===== config.mk =====
export PLATFORM = ihp-sg13g2
export DESIGN_NAME = seg7_scan_driver
export DESIGN_NICKNAME = d
export VERILOG_FILES = /design/src/rtl/seg7_scan_driver.sv
export SDC_FILE = /design/constraint.sdc
export NUM_CORES = 1
export LEC_CHECK = 0
export BUFFER_PORTS_ARGS = -buffer_cell sg13g2_buf_4
export CORE_MARGIN = 20
export CORE_UTILIZATION = 45
export DETAILED_ROUTE_END_ITERATION = 10
export GPL_TIMING_DRIVEN = 0
export PLACE_DENSITY = 0.74
export SKIP_LAST_GASP = 1
export SLEW_MARGIN = 20
export SYNTH_ARGS = -nofsm -noshare
export SYNTH_HDL_FRONTEND = slang
export SYNTH_SLANG_ARGS = --single-unit

===== constraint.sdc =====
create_clock -name clk -period 1.85 [get_ports clk]
set_input_delay 0.185 -clock clk [delete_from_list [all_inputs] [get_ports clk]]
set_output_delay 0.185 -clock clk [all_outputs]
set_load 0.01 [all_outputs]

===== src/rtl/seg7_scan_driver.sv =====
// rtl/seg7_scan_driver.sv - 8-digit multiplexed seven-segment scan driver with blank gap, LZ suppression, blink and colon
module seg7_scan_driver #(
    parameter int DWELL_CYC = 100000,
    parameter int BLANK_CYC = 1000,
    parameter int LZ_BLANK  = 1
) (
    input  logic       clk,
    input  logic       rstn,
    input  logic       en,
    input  logic [3:0] hourdec_now,
    input  logic [3:0] hourone_now,
    input  logic [3:0] mindec_now,
    input  logic [3:0] minone_now,
    input  logic [3:0] hourdec_alm,
    input  logic [3:0] hourone_alm,
    input  logic [3:0] mindec_alm,
    input  logic [3:0] minone_alm,
    input  logic       sec_level,
    input  logic [7:0] blink_mask,
    input  logic       blink_phase,
    output logic [6:0] seg,
    output logic       dp_n,
    output logic [7:0] an
);

    localparam int CW = $clog2(DWELL_CYC);

    typedef enum logic {S_BLANK, S_DRIVE} state_t;

    state_t          state_q, state_d;
    logic [CW-1:0]   cnt_q, cnt_d;
    logic [2:0]      idx_q, idx_d;
    logic [7:0][3:0] shadow_q;
    logic            first_q;
    logic [7:0]      blink_q;
    logic            phase_q;
    logic            sec_q;
    logic [7:0]      an_q, an_d;
    logic [6:0]      seg_q, seg_d;
    logic            dp_q, dp_d;

    logic            last;
    logic            capture;
    logic            drive;
    logic            blank_dig;
    logic [3:0]      val;

    function automatic logic [6:0] decode(input logic [3:0] v);
        case (v)
            4'd0:    decode = 7'b1000000;
            4'd1:    decode = 7'b1111001;
            4'd2:    decode = 7'b0100100;
            4'd3:    decode = 7'b0110000;
            4'd4:    decode = 7'b0011001;
            4'd5:    decode = 7'b0010010;
            4'd6:    decode = 7'b0000010;
            4'd7:    decode = 7'b1111000;
            4'd8:    decode = 7'b0000000;
            4'd9:    decode = 7'b0010000;
            default: decode = 7'b0111111;
        endcase
    endfunction

    always_comb begin
        last    = (cnt_q == CW'(DWELL_CYC - 1));
        cnt_d   = last ? '0 : cnt_q + 1'b1;
        idx_d   = last ? idx_q + 3'd1 : idx_q;
        state_d = (cnt_d >= CW'(BLANK_CYC)) ? S_DRIVE : S_BLANK;
        // New frame content is latched on the 7->0 wrap, or on the first cycle out of reset
        capture = first_q || (last && (idx_q == 3'd7));

        val       = shadow_q[idx_q];
        blank_dig = ((LZ_BLANK != 0) && ((idx_q == 3'd3) || (idx_q == 3'd7)) && (val == 4'd0))
                    || (blink_q[idx_q] && !phase_q);
        drive     = en && (state_q == S_DRIVE);

        an_d  = drive ? ~(8'h01 << idx_q) : 8'hFF;
        seg_d = (drive && !blank_dig) ? decode(val) : 7'h7F;
        dp_d  = !(drive && !blank_dig && (idx_q == 3'd2) && sec_q);
    end

    always_ff @(posedge clk) begin
        if (!rstn) begin
            state_q  <= S_BLANK;
            cnt_q    <= '0;
            idx_q    <= '0;
            shadow_q <= '0;
            first_q  <= 1'b1;
            blink_q  <= '0;
            phase_q  <= 1'b0;
            sec_q    <= 1'b0;
            an_q     <= 8'hFF;
            seg_q    <= 7'h7F;
            dp_q     <= 1'b1;
        end else begin
            state_q <= state_d;
            cnt_q   <= cnt_d;
            idx_q   <= idx_d;
            first_q <= 1'b0;
            if (capture) begin
                shadow_q <= {hourdec_alm, hourone_alm, mindec_alm, minone_alm,
                             hourdec_now, hourone_now, mindec_now, minone_now};
            end
            if (cnt_q == '0) begin
                blink_q <= blink_mask;
                phase_q <= blink_phase;
                sec_q   <= sec_level;
            end
            an_q  <= an_d;
            seg_q <= seg_d;
            dp_q  <= dp_d;
        end
    end

    assign an   = an_q;
    assign seg  = seg_q;
    assign dp_n = dp_q;

endmodule


### Word level (Yosys, flattened, before mapping)

Memory sizes are Yosys's and may differ from the RTL's. A register that Yosys moved wholly into a read port is not among the register bits.
Cells that the tools add are included.

| operators by class | value |
|---|---|
| reduce and logical (&&, ||, !) cells | 18 |
| equality and inequality tests | 4 |
| add/subtract/negate cells | 2 |
| multiplexer cells | 7 |
| magnitude comparators | 2 |
| shift-type cells | 1 |
| bitwise operators | 1 |

Operators by type and width:

| operator | count |
|---|---|
| 17-bit by 1-bit adder with 17-bit output (second input constant) | 1 |
| 17-bit equality test (second input constant) | 1 |
| 17-bit by 10-bit greater-or-equal comparator with 1-bit output (second input constant) | 1 |
| 17-bit logical NOT | 1 |
| 17-bit two-way mux | 1 |
| 4-bit binary-select mux with 3-bit select | 1 |
| 8-bit inverter | 1 |
| 1-bit by 3-bit left shift with 8-bit output (first input constant) | 1 |
| 1-bit logical AND | 7 |
| 3-bit by 2-bit equality test with 1-bit output (second input constant) | 2 |
| 1-bit logical NOT | 4 |
| 4-bit logical NOT | 1 |
| 3-bit by 4-bit less-than comparator with 1-bit output (second input constant) | 1 |
| 4-bit two-way mux | 1 |
| 2-bit AND reduction | 2 |
| 3-bit by 1-bit adder with 3-bit output (second input constant) | 1 |
| 1-bit binary-select mux with 3-bit select | 1 |
| 3-bit equality test (second input constant) | 1 |
| 1-bit logical OR | 3 |
| 1-bit two-way mux | 3 |

| word-level totals | value |
|---|---|
| output and inout port bits | 16 |
| input bits | 45 |
| word-level logic and storage cells | 53 |
| flip-flop bits (word level) | 73 |
| memory bits (read-only) | 112 |
| memories | 1 |

Memories:

| name | depth | bits a word | read ports | clocked after memory_dff | write ports | line | text |
|---|---|---|---|---|---|---|---|
| (name not given) | 16 | 7 | 1 | 1 | 0 | 49 | `case (v)` |

### Depth between registers and ports, before layout

Gate-level depths: netlist of the first run.

| logic depth | value |
|---|---|
| word-level depth | 10 |
| depth in mapped cells | 8 |
| depth with buffers taken out | 6 |

### Worst setup path before layout of the first run

OpenSTA, ideal clock, no wires.

| path | value |
|---|---|
| path kind | reg-to-reg |
| from | register cnt_q[0] |
| to | register shadow_q[0] (netlist bit) |
| clock period less this slack | 1340 ps |
| data required time | 1724 ps |
| path slack | 510 ps |
| buffers on the path | 2 |
| arrival | 1214 ps |
| library setup time | 126 ps |
| stages on the path, launching flop included | 9 |
| cells stage by stage | dfrbpq_1 and3_2 nand4_1 nor4_2 a21oi_2 buf_8 buf_16 nand2b_1 a21oi_1 |

| on the way | value |
|---|---|
| cells in the longest elaborated chain, start to end | 3 |

Ends and longest elaborated chain:

| item | line | text |
|---|---|---|
| start: declaration | 31 | `logic [CW-1:0] cnt_q, cnt_d;` |
| start signal: assignment | 97 | `cnt_q <= cnt_d;` |
| 17-bit equality test | 65 | `last = (cnt_q == CW'(DWELL_CYC - 1));` |
| 1-bit logical AND | 70 | `capture = first_q \|\| (last && (idx_q == 3'd7));` |
| 1-bit logical OR | 70 |  |
| end signal: assignment | 101 | `shadow_q <= {hourdec_alm, hourone_alm, mindec_alm, minone_alm,` |
| end: declaration | 33 | `logic [7:0][3:0] shadow_q;` |

No other way between the ends.
A chain may end at the register's enable or synchronous reset.

### Worst setup path in the final report of the first run

| path | value |
|---|---|
| from | register idx_q[0] |
| to | register seg_q[1], in the netlist seg[1] |

| on the way | value |
|---|---|
| cells in the longest elaborated chain, start to end | 9 |
| elaborated cells between the ends (all ways) | 15 |
| classes of those cells | eq/ne: 2; mux: 4; reduce/logical: 9 |

Ends and longest elaborated chain:

| item | line | text |
|---|---|---|
| start: declaration | 32 | `logic [2:0] idx_q, idx_d;` |
| start signal: assignment | 98 | `idx_q <= idx_d;` |
| 4-bit binary-select mux with 3-bit select | 72 | `val = shadow_q[idx_q];` |
| 4-bit two-way mux (not written as such) | 72 |  |
| 4-bit logical NOT | 73 | `blank_dig = ((LZ_BLANK != 0) && ((idx_q == 3'd3) \|\| (idx_q == 3'd7)) && (val == 4'd0))` |
| 1-bit logical AND | 73 |  |
| 1-bit logical OR | 74 | `\|\| (blink_q[idx_q] && !phase_q);` |
| 1-bit logical NOT | 78 | `seg_d = (drive && !blank_dig) ? decode(val) : 7'h7F;` |
| 1-bit logical AND | 78 |  |
| 2-bit AND reduction (no line) | -- |  |
| 1-bit logical NOT (no line) | -- |  |
| end: declaration | 39 | `logic [6:0] seg_q, seg_d;` |

Parallel ways exist; a longest one is shown, timed or not. The select of a mux whose other input is x is not followed.

==> results of run 1 <==
[where the power goes]
group / switching (mW) / total [mW] / internal, mW
Sequential: 0.0220 / 2.38 / 2.36
Clock: 0.428 / 1.08 / 0.651
Combinational: 0.116 / 0.242 / 0.126
Total: 0.567 / 3.71 / 3.14
[kinds of logic after synthesis]
kind of cell / after synthesis / synth area share
AO/OA/AOI/OAI: 73 / 0.09501
XOR/XNOR: 18 / 0.03648
buffers and inverters: 29 / 0.05042
flip-flops: 80 / 0.5473
multiplexers: 17 / 0.07094
other: 1 / 0.001013
AND/OR/NAND/NOR: 171 / 0.1989
[flip-flops by register name, summed over array words and instances (netlist names)]
name / count
blink_q: 8
seg: 7
first_q: 1
sec_q: 1
phase_q: 1
cnt_q: 17
shadow_q: 32
an: 8
state_q: 1
idx_q: 3
dp_n: 1
[cell usage in the layout (no fill, tap or decap), types with 3 or more instances in the layout]
cell             Yosys  final
sg13g2_dfrbpq_1     80     80
sg13g2_tiehi         1     80
sg13g2_buf_4         4     66
sg13g2_nand2_1      58     56
sg13g2_a21oi_1      52     52
sg13g2_nand2b_1     38     38
sg13g2_nor2_1       36     36
sg13g2_buf_1        10     28
sg13g2_buf_8         1     17
sg13g2_o21ai_1      17     17
sg13g2_xnor2_1      10     10
sg13g2_mux4_1       10     10
sg13g2_nand3_1       9      9
sg13g2_inv_1         8      8
sg13g2_xor2_1        8      8
sg13g2_and2_1        7      7
sg13g2_mux2_1        7      7
sg13g2_buf_2         3      6
sg13g2_nand4_1       4      4
sg13g2_nor3_1        4      4
sg13g2_nor2b_1       4      4
sg13g2_nor4_1        3      3
sg13g2_buf_16        3      3
sg13g2_or2_1         3      3
[cell type report]
cell class,instances,share of cell area
tie,80,0.06315
sequential,80,0.4263
buffer,21,0.03473
inverter,8,0.004737
timing repair buffer,83,0.1151
clock buffer,17,0.04263
multi-input combinational,279,0.3134
[worst max-delay path, stage by stage (launching register included)]
cell and delay (ns):
sg13g2_dfrbpq_1 0.17, sg13g2_buf_4 0.10, sg13g2_buf_2 0.20, sg13g2_buf_2 0.14, sg13g2_buf_2 0.17, sg13g2_mux4_1 0.27
sg13g2_a221oi_1 0.16, sg13g2_buf_2 0.16, sg13g2_inv_1 0.05, sg13g2_a21oi_1 0.09, sg13g2_nand3_1 0.09
[worst min path at each step]
stage / to / startpoint
after floorplan: dp_n / sec_q
after global placement: dp_n / sec_q
after detailed placement: dp_n / sec_q
after CTS: blink_q[5] / blink_mask[5]
after global routing: blink_q[3] / blink_mask[3]
final: blink_q[0] / blink_mask[0]
[metal layers]
layer   track usage  vias to the layer above  routed length [um]
Metal1            -                     1665                   -
Metal2       0.1734                     1326                7425
Metal3      0.09023                       37                4940
Metal4            0                        5                 150
Metal5            0                        -                  17
[timing repair]
item                                    in CTS  in global routing
pin swaps                                    1                  2
endpoints found under the setup margin      37                 27
setup buffers                                1                  1
hold buffers                                 0                  1
resized for setup                            4                  3
endpoints found under the hold margin        0                  1
==> out/results.txt, run 1 <==
The worst register-to-register path ends at seg[1]. The flow ran to the end, but the final reports show violations. The run gives 12.53 mm as the total length of routed wires. The core region is 0.01521 mm2.

The number of global-route vias before repair is 3,176. The arrival time of the worst setup path came out at 1.91 ns. The highest attainable clock frequency is 586.7 MHz, and the overall fraction of global-route tracks in use is 0.06339. For the number of max-fanout violations in the final report, the log shows 1. The number of setup violations in the final report came out at 0. Worst min-delay path class: in2reg. Summed over all layers, the global routing overflow is 0.

After synthesis, the most frequently instantiated cells are sg13g2_dfrbpq_1 (80), sg13g2_nand2_1 (58), sg13g2_a21oi_1 (52), sg13g2_nand2b_1 (38), sg13g2_nor2_1 (36). STA classifies the critical path startpoint as a flop. The clock reaches the later pin of the worst-skew pair after 0.33 ns. The die extent in x was 166.2 um; the layout net count was 615.

Routability-driven placement finished with a final weighted congestion of 0.5103. The logs give 0.4708 for the starting utilization of the core area and 0.006643 V for the worst-case vdd ir drop. After detailed routing, the average wire length per cell comes to 22.07 um. The clock drives 80 sinks. Following the worst setup path forward leads to its endpoint at seg[1].

Max-slew headroom at the worst pin: 0.8750. Setup repair after global routing left no endpoint under its margin. Counting the buffers created by CTS gives 17. The initial antenna violation count was 0; the number of placed I/O pins was 61.

Dividing the detail-routed via count by the number of cells gives 5.340. The number of non-filler instances in the completed layout was 568; the proportion of layout cells with a drive suffix above 1 was 0.1708. The register-to-register setup slack was 0.15 ns. Top cell type by total area after synthesis: sg13g2_dfrbpq_1.

Each instance of the synthesized netlist takes up on average 18.41 um2. For this run, design rule violations remaining after detail routing come to 0. Clock tree synthesis selected as its root buffer the cell sg13g2_buf_4. In this run, synthesis produced a sequential element count of 80. The total number of vias was 3,033; the number of filler cells placed in the layout was 784.

After synthesis, the cell types taking the most area are sg13g2_dfrbpq_1 (55%), sg13g2_a21oi_1 (6.6%), sg13g2_nand2_1 (5.9%). The areal power density over the cells is 403.1 mW/mm2. The post-route setup TNS is 0 ns. The clock-pin slew on the worst setup and hold paths is 0.03 ns. The tools report the placed wire-length estimate after detailed placement as 10.12 mm. Timing analysis after detailed placement gives a worst setup slack of -0.2952 ns.

Total count of max-transition violations in the final report: 0. The tools report the distinct cell type count after synthesis as 31. The floorplan has 32 rows. The die footprint is 0.02761 mm2. Counting tap cells, the placed design contains a total of 548 instances. The H-tree was split into 4 levels. The startpoint identified for the worst register-to-register timing path is idx_q[0]. The design received a total of 0 well taps at floorplan. The footprint of the flip-flops and latches was 0.003919 mm2. The ratio of final minimum period to clock period was 0.9213; the final standard cell utilization of the core was 0.6044. The tools report the final antenna-violating net count as 0.

TritonCTS built the clock tree. The checks that failed: max-fanout violations. At the pin with the least slew margin, the transition time is 0.3135 ns. After the first detailed-routing iteration, the DRC count stood at 111.

Area share of the largest cell type after synthesis: 0.5473. Setup slack on the critical path of the routed design comes to 0.1455 ns. Among all cell types in the netlist, the one instantiated most often is sg13g2_dfrbpq_1. Compared with the post-synthesis result, the final layout area differs by 28.38%. The number of cells traversed by the worst hold path is 3. Summing internal, switching and leakage power gives 3.706 mW. Classification of the worst setup path: reg2reg.

The placed instances occupy a cell area of 0.008751 mm2. From bottom edge to top edge, the die measures 166.2 um. The tools report the critical path endpoint category as a flop. Final count of hold timing violations: 0. Worst hold slack: 0.01949 ns.

The run gives 0.004563 ns as the clock skew. The tools report the global-route wire length before repair as 20.07 mm. Tracing the worst setup path back leads to its startpoint at idx_q[0].

Before antenna repair, the detailed router went through 4 iterations. The logs give 2.06 ns for the data required time at the worst endpoint and 0.5473 for the sequential share of the synthesized area. The total of buffers placed on input and output ports works out to 60. The number of synthesis warnings is 1, and the area of the mapped netlist is 0.007161 mm2. The largest net degree at the start of global routing is 17, and the worst reg-to-reg path cell count is 10. The multi-input combinational cells in the finished layout cover a total of 0.002881 mm2. The leakage power total was 434.1 nW. For the clock tree buffer depth, the log shows 2. Of all nets on the critical path, the largest fanout is 8. The final period demand of the worst path works out to 1.704 ns. The most used flip-flop cell after synthesis is sg13g2_dfrbpq_1. Counting every instance in the synthesized netlist gives 389.

The repair_antennas step left the layout with diodes totalling 0. Max-cap violations in this run came to 0. Once layout is done, the placed cells without fillers occupy 0.009194 mm2.
(Power assumes the default switching activity.)
==> run 2, diff against run 1 <==
--- a/config.mk
+++ b/config.mk
@@ -7,10 +7,11 @@
 export LEC_CHECK = 0
 export BUFFER_PORTS_ARGS = -buffer_cell sg13g2_buf_4
 export CORE_MARGIN = 20
-export CORE_UTILIZATION = 45
+export CORE_UTILIZATION = 40
+export CTS_BUF_LIST = sg13g2_buf_4
 export DETAILED_ROUTE_END_ITERATION = 10
 export GPL_TIMING_DRIVEN = 0
-export PLACE_DENSITY = 0.74
+export PLACE_DENSITY = 0.67
 export SKIP_LAST_GASP = 1
 export SLEW_MARGIN = 20
 export SYNTH_ARGS = -nofsm -noshare
==> run 2 against run 1 <==
The flow still finishes with violations (max-fanout violations). Largest cell class unchanged. Sequential share of layout area is 0.73 points higher. Setup slack worse by 0.054 ns. Routed wire length is 3.3% higher. Fmax is 3.1% lower. Cell count stayed put. Clock power is 35% lower. Register-to-register slack worse by 0.05 ns. Critical path depth is 1 higher. First-iteration DRC count is 60% higher. Power is 10% lower. Global-route usage is 0.21 points lower.
==> out/results.txt, run 2 (synthesis gave the netlist of run 1 again) <==
The run gives 0 (unchanged) as the final count of hold timing violations. The clock skew came out at 0.006418 ns (was 0.004563 ns). The flow ran to the end, but the final reports show violations. Overall fraction of global-route tracks in use: 0.06133 (was 0.06339).

The number of hold buffers added after cts is 0 (unchanged). The post-route setup TNS came out at 0 ns (unchanged). The highest attainable clock frequency is 568.6 MHz (was 586.7 MHz), and the TritonCTS sink count is 80 (unchanged). Total design power: 3.325 mW (was 3.706 mW). The run gives 0 (unchanged) as the total count of max-transition violations in the final report. For the worst-case vdd ir drop, the log shows 0.005254 V (was 0.006643 V). For the clock tree buffer depth, the log shows 2 (unchanged). Highest-count cells in the layout ignoring fill and taps: sg13g2_buf_4 (82), sg13g2_dfrbpq_1 (80), sg13g2_tiehi (80) (was sg13g2_dfrbpq_1 (80), sg13g2_tiehi (80), sg13g2_buf_4 (66)).

The biggest fanout along the worst timing path came out at 8 (unchanged). The combined buffer and inverter count along the critical path was 5 (was 6); the largest net degree at the start of global routing was 17 (unchanged). The initial antenna violation count was 0 (unchanged). The ratio of routed vias to standard cells is 5.292 (was 5.340), and the number of filler cells placed in the layout is 968 (was 784). The clock-pin slew on the worst setup and hold paths is 0.04 ns (was 0.03 ns).

The tools report the footprint of the flip-flops and latches as 0.003919 mm2 (unchanged). Clock latency reported for the late side of the worst-skew pair: 0.29 ns (was 0.33 ns). The aggregate global routing overflow is 0 (unchanged), and the arrival time of the worst setup path is 1.91 ns (about the same).

The proportion of layout cells with a drive suffix above 1 works out to 0.1725 (was 0.1708). CTS H-tree depth: 4 (unchanged). The critical path endpoint category is a flop (unchanged). Cell-by-cell trace of the critical path: and3_2, nand4_1, buf_2, nor4_2, a21oi_2, buf_8, buf_4, buf_16, buf_2, nand2b_1, a21oi_1 (was buf_4, buf_2, buf_2, buf_2, mux4_1, a221oi_1, buf_2, inv_1, a21oi_1, nand3_1). The die extent in x is 173.8 um (was 166.2 um). The number of placed I/O pins was 61 (unchanged); the post-placement worst setup slack was -0.3613 ns (was -0.2952 ns). The post-synthesis to final-layout area growth is 26.22% (was 28.38%), and the number of core rows is 34 (was 32). The slack of the critical path came out at 0.09115 ns (was 0.1455 ns). Violated checks: max-fanout violations (unchanged).

The run gives 0 (unchanged) as the final antenna-violating net count. Family of cells with the greatest summed delay on the critical path: simple AND/OR/NAND/NOR gates (was buffers and inverters). The number of max-fanout violations in the final report came out at 1 (unchanged). The tools report the multi-input gate area in the final layout as 0.002878 mm2 (was 0.002881 mm2).

For the number of global-route vias before repair, the log shows 3,271 (was 3,176). The average wire length per cell after detail routing came out at 22.79 um (was 22.07 um). The startpoint type of the worst setup path is a flop (unchanged). The worst min-delay path class is in2reg (unchanged).

The areal power density over the cells was 367.9 mW/mm2 (was 403.1 mW/mm2). The final period demand of the worst path came out at 1.759 ns (was 1.704 ns). The ratio of final minimum period to clock period is 0.9507 (was 0.9213). The worst stage delay on the critical path came out at 0.23 ns (was 0.27 ns). Classification of the worst setup path: reg2reg (unchanged). The number of tap cells added at floorplan is 0 (unchanged).

The global-route wire length before repair is 21.00 mm (was 20.07 mm). The tools report the CTS root buffer as sg13g2_buf_4 (unchanged). Leaving out fill and tap cells, the most frequent cell in the layout is sg13g2_buf_4. The largest register by flop count is shadow_q (unchanged).

TritonCTS built the clock tree. Die extent in y: 173.8 um (was 166.2 um). The number of detailed-routing iterations run before antenna repair is 4 (unchanged), and the die footprint is 0.03021 mm2 (was 0.02761 mm2). The logs give 0 (unchanged) for the max-cap check violation count and 0 (unchanged) for the final antenna diode count.

The CTS buffer count came out at 17 (unchanged). The layout net count was 615 (unchanged); the max-slew headroom at the worst pin was 0.8774 (was 0.8750). The number of setup violations in the final report came out at 0 (unchanged). Top flop regs: shadow_q: 32 flops, cnt_q: 17 flops (unchanged). The tools report the total length of routed wires as 12.94 mm (was 12.53 mm). The leakage power total was 555.4 nW (was 434.1 nW); the number of flip-flops under the largest register name was 32 (unchanged). The placed wire-length estimate after detailed placement is 10.35 mm (was 10.12 mm), and the remaining routing DRC violations is 0 (unchanged). For the global placement routability congestion, the log shows 0.5293 (was 0.5103).

The final standard cell utilization of the core came out at 0.5271 (was 0.6044). The dominant cell type by count on the critical path was sg13g2_buf_2 (unchanged). The cell type of the slowest stage on the worst timing path is sg13g2_dfrbpq_1 (was sg13g2_mux4_1). The actual slew at the worst max-slew pin is 0.3074 ns (was 0.3135 ns), and the total number of vias is 3,006 (was 3,033). The run gives 178 (was 111) as the number of design-rule violations left by the first detailed-router iteration. For the starting utilization of the core area, the log shows 0.4176 (was 0.4708). The total of buffers placed on input and output ports is 60 (unchanged), and the area of the core region is 0.01715 mm2 (was 0.01521 mm2). For the data required time at the worst endpoint, the log shows 2.00 ns (was 2.06 ns).
==> run 2: final cells by class <==
type                            count  area share
Buffer                             21     0.03533
Clock buffer                       17     0.02730
Inverter                            8    0.004817
Multi-Input combinational cell    279      0.3183
Sequential cell                    80      0.4336
Tie cell                           80     0.06423
Timing Repair Buffer               83      0.1164
==> run 2: timing repair <==
item,4_1_cts,5_1_grt
resized for setup,4,3
setup endpoints to repair,39,29
gates cloned,0,0
setup buffers,1,2
pin swaps,2,2
==> run 2: metrics by stage <==
stage,area (um2),cells,hold WS [ns]
final,9039,568,0.06579
after global placement,8606,528,0.2684
after global routing,9039,568,0.02953
after CTS,9014,566,0.05075
after floorplan,7735,468,0.2511
after detailed placement,8751,548,0.2685
==> run 2: power breakdown <==
group          switching [mW]  internal (mW)  total [mW]
combinational           0.116          0.125       0.241
clock                   0.370          0.334       0.705
sequential             0.0224           2.36        2.38
==> run 2: layer usage <==
metal | global-route usage | share of wire | vias to the layer above | routed length [um]
Metal1 | - | - | 1666 | -
Metal2 | 0.1574 | 0.58 | 1314 | 7454
Metal3 | 0.09508 | 0.41 | 26 | 5363
Metal4 | 0 | 0.0097 | 0 | 126
Metal5 | 0 | 0 | - | 0
==> run 2: final timing paths <==
check,from,endpoint,slack (ns),depth (start not counted)
worst max-delay path,cnt_q[0],shadow_q[7],0.09,11
worst min-delay path,blink_mask[4],blink_q[4],0.07,3
worst max register to register,cnt_q[0],shadow_q[7],0.09,11
worst min register to register,sec_q,dp_n,0.28,1
==> run 2: worst register-to-register path: cells and delay by family, from the launching register on <==
family | cells | stage delay, ns
AOI/OAI and AO/OA | 2 | 0.21
buffers and inverters | 5 | 0.54
DFF | 1 | 0.23
and+or+nand+nor | 4 | 0.63
==> run 3, diff against run 2 <==
--- a/config.mk
+++ b/config.mk
@@ -10,8 +10,10 @@
 export CORE_UTILIZATION = 40
 export CTS_BUF_LIST = sg13g2_buf_4
 export DETAILED_ROUTE_END_ITERATION = 10
+export GPL_ROUTABILITY_DRIVEN = 1
 export GPL_TIMING_DRIVEN = 0
 export PLACE_DENSITY = 0.67
+export RECOVER_POWER = 50
 export SKIP_LAST_GASP = 1
 export SLEW_MARGIN = 20
 export SYNTH_ARGS = -nofsm -noshare
==> constraint.sdc (replaced) <==
create_clock -name clk -period 1.85 [get_ports clk]
set_input_delay 0.37 -clock clk [delete_from_list [all_inputs] [get_ports clk]]
set_output_delay 0.37 -clock clk [all_outputs]
set_load 0.01 [all_outputs]
==> run 3 against run 2 <==
The flow still finishes with violations (max-fanout violations). Clock power is essentially flat. Combinational power is essentially flat. Via count grew 0.20%. Final area shrank 0.84%. Critical endpoint unchanged.
==> out/results.txt, run 3 (synthesis gave the netlist of run 1 again) <==
The flow ran to the end, but the final reports show violations. Violated checks: max-fanout violations (unchanged). The average wire length per cell after detail routing is 22.69 um (was 22.79 um). The logs give 1.91 ns (about the same) for the arrival time of the worst setup path and 568 (unchanged) for the number of non-filler instances in the completed layout.

The number of setup violations in the final report is 0 (unchanged), and the data required time at the worst endpoint is 2.00 ns (about the same). The tools report the aggregate global routing overflow as 0 (unchanged). The worst reg-to-reg path cell count was 11 (unchanged); the amount of wire on Metal3 after detailed routing was 5.316 mm (was 5.363 mm). The tools report the final antenna-violating net count as 0 (unchanged). The total design power is 3.324 mW (was 3.325 mW), and the global placement routability congestion is 0.5293 (unchanged). The global-route wire length before repair came out at 21.00 mm (unchanged). Routed wire length on Metal4: 195 um (was 126 um). For the clock skew, the log shows 0.006423 ns (was 0.006418 ns). CTS root buffer: sg13g2_buf_4 (unchanged). Largest net degree at the start of global routing: 17 (unchanged).

Initial antenna violation count: 0 (unchanged). TritonCTS built the clock tree. The logs give 0.716 (was 0.715) for the part of the power in registers and 0.03021 mm2 (unchanged) for the die footprint.

The number of detailed-routing iterations run before antenna repair was 4 (unchanged). The post-placement worst setup slack was -0.3613 ns (unchanged); the number of cells traversed by the worst hold path was 3 (unchanged). For the number of placed cells counting well taps, the log shows 548 (unchanged).

The tools report the max-slew headroom at the worst pin as 0.8775 (was 0.8774). The tools report the placed wire-length estimate after detailed placement as 10.35 mm (unchanged). The final period demand of the worst path is 1.755 ns (was 1.759 ns). The TritonCTS sink count is 80 (unchanged), and the CTS H-tree depth is 4 (unchanged).

The total count of max-transition violations in the final report was 0 (unchanged). The largest register by flop count was shadow_q (unchanged). The actual slew at the worst max-slew pin was 0.3073 ns (was 0.3074 ns); the biggest fanout along the worst timing path was 8 (unchanged). For the number of max-fanout violations in the final report, the log shows 1 (unchanged). The classification of the worst setup path was reg2reg (unchanged). The tools report the startpoint type of the worst setup path as a flop (unchanged). The clock-pin slew on the worst setup and hold paths is 0.04 ns (about the same). The number of placed I/O pins was 61 (unchanged); the number of core rows was 34 (unchanged). Combinational share of power: 0.072 (was 0.073). The worst min-delay path class was in2reg (unchanged). The final standard cell utilization of the core came out at 0.5226 (was 0.5271). The post-synthesis to final-layout area growth was 25.16% (was 26.22%); the proportion of layout cells with a drive suffix above 1 was 0.1391 (was 0.1725). The ratio of routed vias to standard cells is 5.303 (was 5.292). The switching share of total power works out to 0.1529 (was 0.1531). The total of buffers placed on input and output ports works out to 60 (unchanged). The dominant cell type by count on the critical path was sg13g2_buf_2 (unchanged).

The layout net count is 615 (unchanged), and the number of hold buffers added after cts is 0 (unchanged). The number of tap cells added at floorplan came out at 0 (unchanged). Final count of hold timing violations: 0 (unchanged). Number of design-rule violations left by the first detailed-router iteration: 174 (was 178). Overall fraction of global-route tracks in use: 0.06133 (unchanged). The number of global-route vias before repair is 3,271 (unchanged), and the wire length the detailed router placed on Metal2 is 7.377 mm (was 7.454 mm).

The areal power density over the cells is 370.9 mW/mm2 (was 367.9 mW/mm2), and the leakage power total is 557.3 nW (was 555.4 nW). The clock latency reported for the late side of the worst-skew pair came out at 0.29 ns (about the same). Final antenna diode count: 0 (unchanged). The run gives 0.09487 ns (was 0.09115 ns) as the slack of the critical path. The tools report the total length of routed wires as 12.89 mm (was 12.94 mm).

The clock tree buffer depth is 2 (unchanged), and the number of logic stages on the critical path including buffering is 11 (unchanged). Highest-count cells in the layout ignoring fill and taps: sg13g2_dfrbpq_1 (80), sg13g2_tiehi (80), sg13g2_buf_4 (65) (was sg13g2_buf_4 (82), sg13g2_dfrbpq_1 (80), sg13g2_tiehi (80)). The remaining routing DRC violations came out at 0 (unchanged). Top flop regs: shadow_q: 32 flops, cnt_q: 17 flops (unchanged). The highest routing layer actually used was Metal4 (unchanged).

Cell-by-cell trace of the critical path: and3_2, nand4_1, buf_2, nor4_2, a21oi_2, buf_8, buf_4, buf_16, buf_2, nand2b_1, a21oi_1 (unchanged). The tools report the worst-case vdd ir drop as 0.005251 V (was 0.005254 V). Cell type of the slowest stage on the worst timing path: sg13g2_dfrbpq_1 (unchanged). The die extent in y is 173.8 um (unchanged), and the total number of vias is 3,012 (was 3,006). The ratio of final minimum period to clock period was 0.9487 (was 0.9507); the CTS buffer count was 17 (unchanged). Internal power component: 2.815 mW (was 2.816 mW).

The family of cells with the greatest summed delay on the critical path was simple AND/OR/NAND/NOR gates (unchanged). Worst stage delay on the critical path: 0.23 ns (about the same). The die extent in x is 173.8 um (unchanged). The combined buffer and inverter count along the critical path was 5 (unchanged); the clock share of power was 0.212 (about the same). The tools report the starting utilization of the core area as 0.4176 (unchanged). The critical path endpoint category was a flop (unchanged). For the switching power summed over all nets, the log shows 0.5084 mW (was 0.5090 mW).

The number of flip-flops under the largest register name is 32 (unchanged), and the area of the core region is 0.01715 mm2 (unchanged). The tools report the max-cap check violation count as 0 (unchanged). The highest attainable clock frequency was 569.8 MHz (was 568.6 MHz).
==> run 3: changes by cell type in the layout (fill, tap and decap cells not counted), sizes merged <==
cell,delta
buf,-7
dlygate4sd2,+7
==> run 3: what timing repair did <==
| item | in CTS | in global routing |
|---|---|---|
| endpoints found under the setup margin | 39 | 29 |
| pin swaps | 2 | 2 |
| resized for setup | 4 | 3 |
| setup buffers | 1 | 2 |
==> run 3: area by class of cell <==
type / instances / area, um2
fill: 976 / 8187
sequential: 80 / 3919
multi-input combinational: 279 / 2878
timing repair buffer: 83 / 979.8
tie: 80 / 580.6
buffer: 21 / 315.7
clock buffer: 17 / 246.8
inverter: 8 / 43.55
==> run 3: worst min-delay path, stage by stage <==
cell and delay [ns]:
sg13g2_buf_4 0.06, sg13g2_nand2_1 0.03, sg13g2_a21oi_1 0.05
==> run 3: power groups by stage <==
stage,Sequential [mW],Combinational (mW),Clock [mW]
6_report,2.38,0.240,0.705
5_1_grt,2.38,0.268,0.793
4_1_cts,2.38,0.239,0.728
3_5_place_dp,2.41,0.238,0
3_3_place_gp,2.40,0.222,0
2_1_floorplan,2.40,0.144,0
==> run 3: per-stage QoR <==
step,cell area [um2],setup TNS [ns],hold WS (ns)
4_1_cts,9014,-0.004768,0.2358
2_1_floorplan,7735,0,0.2511
3_5_place_dp,8751,-9.155,0.2685
6_report,8963,0,0.2507
3_3_place_gp,8606,0,0.2684
5_1_grt,8963,-0.3605,0.2145
==> run 3: path summary, 6_finish.rpt <==
path	startpoint	endpoint	slack [ns]
setup reg to reg	cnt_q[0]	shadow_q[7]	0.09
hold / removal	blink_mask[4]	blink_q[4]	0.25
hold reg to reg	sec_q	dp_n	0.28
setup / recovery	cnt_q[0]	shadow_q[7]	0.09
==> run 3: metal layers <==
metal / global-route usage / vias up
Metal5: 0 / -
Metal4: 0 / 0
Metal3: 0.09508 / 38
Metal2: 0.1574 / 1308
Metal1: - / 1666
